==> src/rtl/timer_pkg.sv <==
// Shared types and digit limits for the MM:SS countdown timer.
package timer_pkg;

  typedef enum logic [1:0] {
    IDLE    = 2'd0,
    RUN     = 2'd1,
    PAUSE   = 2'd2,
    EXPIRED = 2'd3
  } state_t;

  localparam logic [3:0] SEC_UNITS_MAX = 4'd9;
  localparam logic [3:0] SEC_TENS_MAX  = 4'd5;
  localparam logic [3:0] MIN_UNITS_MAX = 4'd9;

endpackage

==> src/rtl/bcd_down_digit.sv <==
// One BCD down-counting digit; wraps 0->WRAP and flags a borrow to the next digit.
module bcd_down_digit #(
  parameter logic [3:0] WRAP = 4'd9
) (
  input  logic       clock,
  input  logic       reset,
  input  logic       dec,
  input  logic       load_en,
  input  logic [3:0] load_val,
  output logic [3:0] digit,
  output logic       borrow_out
);

  logic [3:0] r_digit;

  always_ff @(posedge clock or negedge reset) begin
    if (!reset) begin
      r_digit <= '0;
    end else if (load_en) begin
      r_digit <= load_val;
    end else if (dec) begin
      r_digit <= (r_digit == 4'd0) ? WRAP : r_digit - 4'd1;
    end
  end

  assign digit      = r_digit;
  assign borrow_out = dec & (r_digit == 4'd0);

endmodule

==> src/rtl/countdown_timer.sv <==
// MM:SS BCD countdown timer: load/start/stop control FSM over a borrow-chained digit cascade.
module countdown_timer
  import timer_pkg::*;
#(
  parameter int unsigned MAX_MIN_TENS = 5
) (
  input  logic        clock,
  input  logic        reset,
  input  logic        tick,
  input  logic        load,
  input  logic [15:0] load_value,
  input  logic        start,
  input  logic        stop,
  output logic [3:0]  sec_units,
  output logic [3:0]  sec_tens,
  output logic [3:0]  min_units,
  output logic [3:0]  min_tens,
  output logic        running,
  output logic        done,
  output logic        expired,
  output logic        load_error
);

  localparam logic [3:0] MIN_TENS_MAX = 4'(MAX_MIN_TENS);

  state_t r_state;
  logic   r_done;
  logic   r_load_error;

  logic w_load_valid;
  logic w_load_en;
  logic w_dec;
  logic w_is_zero;
  logic w_is_one;
  logic w_borrow_su;
  logic w_borrow_st;
  logic w_borrow_mu;
  logic w_borrow_mt;

  assign w_load_valid = (load_value[3:0]   <= SEC_UNITS_MAX) &&
                        (load_value[7:4]   <= SEC_TENS_MAX)  &&
                        (load_value[11:8]  <= MIN_UNITS_MAX) &&
                        (load_value[15:12] <= MIN_TENS_MAX);
  assign w_load_en    = load & w_load_valid;

  // Tick only acts when no higher-priority control input is present this cycle.
  assign w_dec = tick & ~load & ~stop & ~start & (r_state == RUN);

  assign w_is_zero = ({min_tens, min_units, sec_tens, sec_units} == 16'h0000);
  assign w_is_one  = ({min_tens, min_units, sec_tens, sec_units} == 16'h0001);

  bcd_down_digit #(.WRAP(SEC_UNITS_MAX)) u_sec_units (
    .clock      (clock),
    .reset      (reset),
    .dec        (w_dec),
    .load_en    (w_load_en),
    .load_val   (load_value[3:0]),
    .digit      (sec_units),
    .borrow_out (w_borrow_su)
  );

  bcd_down_digit #(.WRAP(SEC_TENS_MAX)) u_sec_tens (
    .clock      (clock),
    .reset      (reset),
    .dec        (w_borrow_su),
    .load_en    (w_load_en),
    .load_val   (load_value[7:4]),
    .digit      (sec_tens),
    .borrow_out (w_borrow_st)
  );

  bcd_down_digit #(.WRAP(MIN_UNITS_MAX)) u_min_units (
    .clock      (clock),
    .reset      (reset),
    .dec        (w_borrow_st),
    .load_en    (w_load_en),
    .load_val   (load_value[11:8]),
    .digit      (min_units),
    .borrow_out (w_borrow_mu)
  );

  // Never wraps in practice: RUN leaves at 00:00 before minutes-tens could underflow.
  bcd_down_digit #(.WRAP(MIN_TENS_MAX)) u_min_tens (
    .clock      (clock),
    .reset      (reset),
    .dec        (w_borrow_mu),
    .load_en    (w_load_en),
    .load_val   (load_value[15:12]),
    .digit      (min_tens),
    .borrow_out (w_borrow_mt)
  );

  always_ff @(posedge clock or negedge reset) begin
    if (!reset) begin
      r_state      <= IDLE;
      r_done       <= 1'b0;
      r_load_error <= 1'b0;
    end else begin
      r_done       <= 1'b0;
      r_load_error <= 1'b0;
      if (load) begin
        if (w_load_valid) r_state      <= IDLE;
        else              r_load_error <= 1'b1;
      end else if (stop) begin
        if (r_state == RUN) r_state <= PAUSE;
      end else if (start) begin
        if ((r_state == IDLE && !w_is_zero) || r_state == PAUSE) r_state <= RUN;
      end else if (tick && r_state == RUN && w_is_one) begin
        r_state <= EXPIRED;
        r_done  <= 1'b1;
      end
    end
  end

  assign running    = (r_state == RUN);
  assign expired    = (r_state == EXPIRED);
  assign done       = r_done;
  assign load_error = r_load_error;

  logic w_unused;
  assign w_unused = w_borrow_mt;

endmodule

==> config.mk <==
export PLATFORM = asap7
export DESIGN_NAME = countdown_timer
export DESIGN_NICKNAME = d
export VERILOG_FILES = /design/src/rtl/timer_pkg.sv /design/src/rtl/bcd_down_digit.sv /design/src/rtl/countdown_timer.sv
export SDC_FILE = /design/constraint.sdc
export NUM_CORES = 1
export LEC_CHECK = 0
export ABC_AREA = 1
export ABC_CLOCK_PERIOD_IN_PS = 208
export BUFFER_PORTS_ARGS = -buffer_cell BUFx3_ASAP7_75t_R
export CAP_MARGIN = 20
export CELL_PAD_IN_SITES_DETAIL_PLACEMENT = 1
export CELL_PAD_IN_SITES_GLOBAL_PLACEMENT = 1
export CORE_UTILIZATION = 42
export CORNER = BC
export CTS_CLUSTER_SIZE = 24
export DETAILED_ROUTE_END_ITERATION = 10
export HOLD_SLACK_MARGIN = 12.0
export PLACE_DENSITY = 0.88
export SLEW_MARGIN = 5
export SYNTH_ARGS = -nofsm -noshare
export SYNTH_HDL_FRONTEND = slang
export SYNTH_SLANG_ARGS = --single-unit
==> constraint.sdc <==
# times in ps, capacitances in fF
create_clock -name clock -period 208 [get_ports clock]
set_clock_uncertainty 5 [all_clocks]
set_input_delay 41.6 -clock clock [delete_from_list [all_inputs] [get_ports clock]]
set_output_delay 41.6 -clock clock [all_outputs]
set_load 1 [all_outputs]
# Yosys cells after proc, flatten, opt, wreduce, memory -nomap -nowiden
# Index checks and enable logic that the tools add are counted.
# classes
n_addsub,4
multipliers,0
div_mod_pow,0
magnitude_cmp,4
n_eq_ne,7
shift,0
n_mux,25
n_bitwise,11
reduce_logical,20
# ops
cell,n
4-bit 2-to-1 mux,12
16-bit by 1-bit equality test with 1-bit output (second input constant),1
16-bit logical NOT,1
4-bit logical NOT,4
4-bit by 1-bit subtractor with 4-bit output (second input constant),4
2-bit 2-to-1 mux,7
1-bit bitwise AND,8
4-bit by 3-bit <= comparator with 1-bit output (second input constant),2
4-bit <= comparator (second input constant),2
2-bit nonzero test,4
1-bit logical AND,6
1-bit 2-to-1 mux,6
2-bit equality test (second input constant),2
4-bit by 2-bit inequality test with 1-bit output (second input constant),1
4-bit AND reduction,1
4-bit nonzero test,1
3-bit by 2-bit inequality test with 1-bit output (second input constant),1
1-bit inverter,3
2-bit by 1-bit equality test with 1-bit output (second input constant),1
2-bit logical NOT,1
2-bit by 1-bit inequality test with 1-bit output (second input constant),1
1-bit logical NOT,1
1-bit logical OR,1
# word_totals
ff_bits,20
latch_bits,0
ram_bits,0
romBits,0
in_bits,22
output_inout_bits,20
word_cells,78
memories,0

# Logic depth before layout (Yosys ltp)
# Gate-level depths: netlist (run 1).
# depth
ltp_word,10
mapped_depth,10
mapped_depth_nobuf,9

# Cells and area by module
# A second synthesis (run 1) with hierarchy kept.
# unflattened
hier_cells,211
hier_area_um2,25.690
# by_module_without_submodules
module,instances,cells_per_inst,area_each_um2,seq_area_each_um2
bcd_down_digit (u_min_units ...),2,37,4.651,1.516
bcd_down_digit (u_min_tens ...),2,34,4.491,1.516
countdown_timer,1,69,7.407,1.516

# Worst setup path after synthesis (run 1)
# Ideal clock, no wire load.
# synth_path
path_kind,register to register
startpoint,reg r_state[0]
endpoint,"reg u_min_tens.r_digit[0], in the netlist u_min_tens.digit[0]"
setup_time_ps,15.3
arrival_time_ps,175.7
required_ps,187.7
slack_ps,12.0
stages_incl_launch_ff,9
path_buffers,0
cell_sequence,DFFASRHQNx1 > INVx1 > AND3x4 > NAND2x2 > INVx5 > NAND3x2 > OAI21x1 > NOR2x1 > AOI21x1
# synth_between
elab_chain_cells,6
# synth_rtl
item,line,text
start: declaration,countdown_timer.sv:26,state_t r_state;
start signal: assignment,countdown_timer.sv:95,r_state <= IDLE;
start signal: assignment,countdown_timer.sv:102,if (w_load_valid) r_state <= IDLE;
start signal: assignment,countdown_timer.sv:105,if (r_state == RUN) r_state <= PAUSE;
2-bit by 1-bit equality test with 1-bit output,countdown_timer.sv:47,assign w_dec = tick & ~load & ~stop & ~start & (r_state == RUN);
1-bit bitwise AND,countdown_timer.sv:47,
1-bit bitwise AND (3 in series),bcd_down_digit.sv:27,assign borrow_out = dec & (r_digit == 4'd0);
2-bit nonzero test (no source line),--,
end signal: assignment,bcd_down_digit.sv:20,r_digit <= load_val;
end signal: assignment,bcd_down_digit.sv:22,r_digit <= (r_digit == 4'd0) ? WRAP : r_digit - 4'd1;
end: declaration,bcd_down_digit.sv:14,logic [3:0] r_digit;
# Every way passes these cells.
# A chain may end at the register's enable or synchronous reset.

# Worst setup path in the final report (run 1)
# layout_path
startpoint,"reg u_sec_tens.r_digit[0], in the netlist u_sec_tens.digit[0]"
endpoint,reg r_state[1]
# layout_between
elab_chain_cells,6
elab_cells_between_ends,9
# layout_rtl
item,line,text
start: declaration,bcd_down_digit.sv:14,
start signal: assignment,bcd_down_digit.sv:20,
start signal: assignment,bcd_down_digit.sv:22,
16-bit logical NOT,countdown_timer.sv:49,"assign w_is_zero = ({min_tens, min_units, sec_tens, sec_units} == 16'h0000);"
1-bit logical NOT,countdown_timer.sv:107,if ((r_state == IDLE && !w_is_zero) || r_state == PAUSE) r_state <= RUN;
1-bit logical AND,countdown_timer.sv:107,
1-bit logical OR,countdown_timer.sv:107,
4-bit by 2-bit inequality test with 1-bit output (no source line),--,
4-bit AND reduction (no source line) *,--,
end signal: assignment,countdown_timer.sv:105,
end signal: assignment,countdown_timer.sv:107,
end signal: assignment,countdown_timer.sv:109,r_state <= EXPIRED;
# Every way passes the cells marked *; elsewhere a longest branch is shown, timed or not.

==> results.toml, run 1 <==
[synth]
synth-xor-area-share = 0.0148
synth_ff_type = "DFFASRHQNx1"
synth_area_per_cell_um2 = 0.126
ys_seq_area_frac = 0.334
synth-adder-area-share = 0
yosys_register_bits = 20
netlist_instances = 181
synth_comb_area_leader = "simple AND/OR/NAND/NOR gates"
synth_warnings = 1
synthArstFlopShare = 1.00
synthDistinctLibCells = 26
yosys.area_share.simple = 0.343
synth_compound_area_frac = 0.232
synth_area_um2 = 22.7

[detailed_routing]
drc = 0
num_vias = 1753
drtPass1Iterations = 3
wl_m3_um = 247
postRouteAntennaNets = 0
wirelength_um = 484
drt_iter0_markers = 21
wl_m2_um = 188
wl_per_cell_um = 1.59
vias_per_cell = 5.75
wl_m4_um = 30

[global_route]
grt_pass1_vias = 1748
grt_first_pass_wirelength_um = 800
grt_max_degree = 21
track_usage = 0.0714
grt_overflow = 0

[timing]
slew_violations = 0
setup_violations = 0
tightestPinTransition_ps = 67.7
max_freq_ghz = 5.09
rsz0062_at_grt = "no"
slew_headroom = 0.788
hold_viol = 0
period_share = 0.944
tns_ps = 0
period_needed_ps = 196

[worst_hold_path]
hp-class = "input pin to flop"
hp-start = "load_value[4]"

[setup_path]
cp_slowest_cell = "DFFASRHQNx1"
path_buf_inv = 1
arrival_ps = 216
start_kind = "flop"
r2r-start = "u_sec_tens.digit[0]$_DFFE_PN0P_"
crit_path_end_kind = "flop"
worstSetupStartpoint = "u_sec_tens.digit[0]$_DFFE_PN0P_"
cp_common_cell = "NAND2x1"
crit_fanout = 3
endpoint = "r_state[1]$_DFFE_PN0P_"
crit_type = "flop to flop"
reg2reg_depth = 9
crit_chain = "NAND2x1 > NOR2x1 > NAND2x1 > NOR2x1 > AOI21x1 > INVx1 > AOI21x1 > NAND2x1 > NAND2x1"
critical-path-top-delay-family = "simple AND/OR/NAND/NOR gates"
rrSetupSlack_ps = 12
r2r_end = "r_state[1]$_DFFE_PN0P_"
worst-path-stages = 9
slowest_delay_ps = 52
worstPathRequired_ps = 227

[final_layout]
num_antenna_cells = 0
drive_gt1_frac = 0.312
finalNetCount = 277
nFillCells = 411
final_common_cell = "BUFx3"
syn_to_final_growth_pct = 30.3
final_cell_mix = "BUFx3 (51), INVx1 (30), NAND2x1 (25), NOR2x1 (21)"

[placement]
gp_congestion = 0.512
hpwl_um = 423
portBuffers = 41

[clock_tree]
tritoncts = "built"
cts_hold_buf = 1
clockRootBuffer = "BUFx2"
clock-sinks = 20
post-cts-setup-buffers = 0
clkLatencyLatePin_ps = 35
htree_levels = 1
cts_made_buffers = 3
postCtsResizedCells = 0
clockBufferDepth = 2
clkTransAtPathRegs_ps = 26

[floorplanning]
die_h_um = 9.35
fp.dieW_um = 9.35
core_um2 = 51.2
die-area_um2 = 87.5
ios = 42
start_util = 0.444
rows = 26

[pwr]
leakagePower_nw = 15.7
total_power_mw = 0.769
ir_drop_v = 0.00415
powerDensity_mw_per_mm2 = 26000

[run_status]
status = "completed"

[flow_run]
maxCapViolations = 0
## registers in the layout (all words and copies together) (netlist names)
register,flops
done,1
load_error,1
r_state,2
u_min_tens.digit,4
u_min_units.digit,4
u_sec_tens.digit,4
u_sec_units.digit,4
## power by group
part / internal, mW / total (mW) / switching, mW
Combinational: 0.217 / 0.459 / 0.241
Clock: 0.0198 / 0.0658 / 0.0459
Sequential: 0.199 / 0.244 / 0.0448
Total: 0.437 / 0.769 / 0.332
## cells in the mapped netlist, types with 2 or more instances
cell type    instances  area, µm²
AOI21x1             13       1.52
OA21x2               5      0.510
NOR2x2               4      0.583
NOR3x1               4      0.642
AND2x2               6      0.525
DFFASRHQNx1         20       7.58
OAI22x1              2      0.292
AO21x1              13       1.14
NOR2x1              21       1.84
NAND2x2              3      0.437
NAND2x1             25       2.19
INVx1               30       1.31
AND3x1               9      0.787
OAI21x1             14       1.63
## layer usage
metal	part of all wire	vias up	GRT usage
M2	0.39	970	0.154
M7	0	-	0
M6	0	0	0
M1	-	696	-
M5	0.037	0	0.0240
M4	0.062	19	0.0173
M3	0.51	68	0.150
## worst min path at each step
stage	end	depth (start not counted)
after detailed placement	u_sec_tens.digit[2]$_DFFE_PN0P_	1
after global routing	u_sec_tens.digit[0]$_DFFE_PN0P_	2
final	u_sec_tens.digit[0]$_DFFE_PN0P_	2
after floorplan	done$_DFF_PN0_	0
after global placement	u_sec_tens.digit[2]$_DFFE_PN0P_	1
after CTS	u_sec_tens.digit[2]$_DFFE_PN0P_	3
## per-stage QoR
step / setup WS, ps / hold slack [ps] / utilization / instances / cell area, µm²
after floorplan: 12.0 / 19.7 / - / 200 / 23.5
after global placement: 11.7 / 34.3 / 0.573 / 301 / 29.3
after detailed placement: 9.85 / 34.7 / 0.573 / 301 / 29.3
after CTS: 11.5 / 12.3 / 0.578 / 305 / 29.6
after global routing: 4.55 / 12.0 / 0.578 / 305 / 29.6
final: 11.6 / 12.3 / 0.578 / 305 / 29.6
## cell families (layout without fill, tap and decap cells)
logic type             count (synthesis)  after routing
flip-flops                            20             20
AO/OA/AOI/OAI                         48             48
other                                  1             20
buffers and inverters                 34             87
AND/OR/NAND/NOR                       76             76
XOR/XNOR                               2              2
## layout make-up
type,instances,area [µm²],area share
inverters,32,1.47,0.0498
tie cells,20,0.875,0.0296
well taps,52,1.52,0.0512
flip-flops and latches,20,7.58,0.256
repair buffers,52,4.53,0.153
multi-input cells,126,13.4,0.453
clock buffers,3,0.219,0.00739
No activity file was read; power rests on OpenSTA's default activity.
==> inputs of run 2 (changes only) <==
--- a/config.mk
+++ b/config.mk
@@ -11,12 +11,12 @@
 export CAP_MARGIN = 20
 export CELL_PAD_IN_SITES_DETAIL_PLACEMENT = 1
 export CELL_PAD_IN_SITES_GLOBAL_PLACEMENT = 1
-export CORE_UTILIZATION = 42
+export CORE_UTILIZATION = 35
 export CORNER = BC
 export CTS_CLUSTER_SIZE = 24
 export DETAILED_ROUTE_END_ITERATION = 10
 export HOLD_SLACK_MARGIN = 12.0
-export PLACE_DENSITY = 0.88
+export PLACE_DENSITY = 0.77
 export SLEW_MARGIN = 5
 export SYNTH_ARGS = -nofsm -noshare
 export SYNTH_HDL_FRONTEND = slang
==> run 2 against run 1 <==
Maximum frequency shrank 0.17%. Combinational power increased by 0.9%. Largest power group unchanged. Critical path depth did not move.
==> results.toml, run 2 (synthesis gave the netlist of run 1 again) <==
[placement]
place_inst = 307
gp_congestion = 0.527
portBuffers = 41
dp_slack_ps = 8.44
dpl_cell_area_um2 = 29.5
hpwl_um = 428

[global_route]
grt_max_degree = 21
grt_first_pass_wirelength_um = 831
grt_overflow = 0
track_usage = 0.0649
grt_pass1_vias = 1801

[detailed_routing]
wl_per_cell_um = 1.60
postRouteAntennaNets = 0
num_vias = 1779
drt_iter0_markers = 37
wirelength_um = 507
drtPass1Iterations = 3
drc = 0
vias_per_cell = 5.61

[setup_path]
crit_fanout = 5
cp_common_cell = "NAND2x1"
path_buf_inv = 1
crit_path_end_kind = "flop"
crit_type = "flop to flop"
crit_chain = "NAND2x1 > NOR2x2 > NAND2x1 > NOR2x1 > AOI21x1 > INVx1 > AOI21x1 > NAND2x1 > NAND2x1"
start_kind = "flop"
slowest_delay_ps = 53
cp_slowest_cell = "DFFASRHQNx1"
arrival_ps = 214
worstPathRequired_ps = 226
critical-path-top-delay-family = "simple AND/OR/NAND/NOR gates"

[final_layout]
drive_gt1_frac = 0.328
num_antenna_cells = 0
final_cell_mix = "BUFx3 (51), INVx1 (30), NAND2x1 (25), NOR2x1 (21)"
final_area_um2 = 30.3
finalNetCount = 282
final_common_cell = "BUFx3"
final_cells = 317
syn_to_final_growth_pct = 33.4

[clock_tree]
tritoncts = "built"
clock-sinks = 20
clockBufferDepth = 2
clockRootBuffer = "BUFx2"
clkTransAtPathRegs_ps = 28
clkLatencyLatePin_ps = 36
cts_made_buffers = 3
post-cts-setup-buffers = 0
htree_levels = 1

[timing]
period_share = 0.946
tightestPinTransition_ps = 70.6
rsz0062_at_grt = "no"
tns_ps = 0
hold_viol = 0
setup_violations = 0
slew_violations = 0
slew_headroom = 0.779
max_freq_ghz = 5.08
final.setup.worst_slack_ps = 11.3
period_needed_ps = 197

[floorplanning]
core_um2 = 62.6
rows = 29
fp.dieW_um = 10.1
start_util = 0.363
die-area_um2 = 101
die_h_um = 10.1
ios = 42

[pwr]
powerDensity_mw_per_mm2 = 26200
ir_drop_v = 0.00421
total_power_mw = 0.795
leakagePower_nw = 16.1

[flow_run]
maxCapViolations = 0

[run_status]
status = "completed"

[worst_hold_path]
hp-class = "input pin to flop"
==> run 2: changes by cell type in the layout (fill, tap and decap cells not counted), sizes merged <==
cell,change
BUF,+6
==> run 2: area by class of cell <==
| class | instances | area [µm²] |
|---|---|---|
| fill | 462 | 32.3 |
| multi-input combinational | 126 | 13.4 |
| sequential | 20 | 7.58 |
| timing repair buffer | 57 | 4.90 |
| tap | 58 | 1.69 |
| inverter | 32 | 1.47 |
| tie | 20 | 0.875 |
| clock buffer | 4 | 0.394 |
==> run 2: final timing paths <==
check	startpoint	endpoint	slack [ps]	cells past startpoint
max in group asynchronous	reset	u_min_tens.digit[1]$_DFFE_PN0P_	140	4
worst max-delay path	u_sec_units.digit[1]$_DFFE_PN0P_	r_state[1]$_DFFE_PN0P_	11	9
min in group asynchronous	reset	u_min_tens.digit[0]$_DFFE_PN0P_	23	3
worst max register to register	u_sec_units.digit[1]$_DFFE_PN0P_	r_state[1]$_DFFE_PN0P_	11	9
worst min-delay path	load_value[11]	u_min_units.digit[3]$_DFFE_PN0P_	14	3
worst min register to register	u_sec_tens.digit[2]$_DFFE_PN0P_	u_sec_tens.digit[2]$_DFFE_PN0P_	36	1
==> run 2: tightest hold or removal path, delay by kind of cell <==
| family | cells | cell delay, ps |
|---|---|---|
| buf+inv | 1 | 11 |
| simple gates | 1 | 9 |
| compound gates | 1 | 7 |
==> run 2: timing repair <==
action	4_1_cts	5_1_grt
gates resized for setup	0	0
hold endpoints to repair	23	1
hold buffers	5	1
==> run 2: metrics by stage <==
step	util	hold slack, ps
4_1_cts	0.483	12.3
3_5_place_dp	0.471	34.4
3_3_place_gp	0.471	34.2
2_1_floorplan	-	19.7
5_1_grt	0.484	12.6
6_report	0.484	13.8
==> run 2: report_power, final <==
| group | leakage (nW) | switching (mW) | internal [mW] |
|---|---|---|---|
| sequential | 2.32 | 0.0443 | 0.199 |
| combinational | 13.5 | 0.244 | 0.219 |
| clock | 0.283 | 0.0474 | 0.0413 |
| total | 16.1 | 0.335 | 0.460 |
==> run 2: layer usage <==
layer	part of all wire	GRT usage	wire, µm	up-vias
M1	-	-	-	708
M2	0.37	0.133	187	962
M3	0.51	0.140	259	82
M4	0.077	0.0219	39	27
M5	0.039	0.0203	20	0
M6	0	0	0	0
M7	0	0	0	-
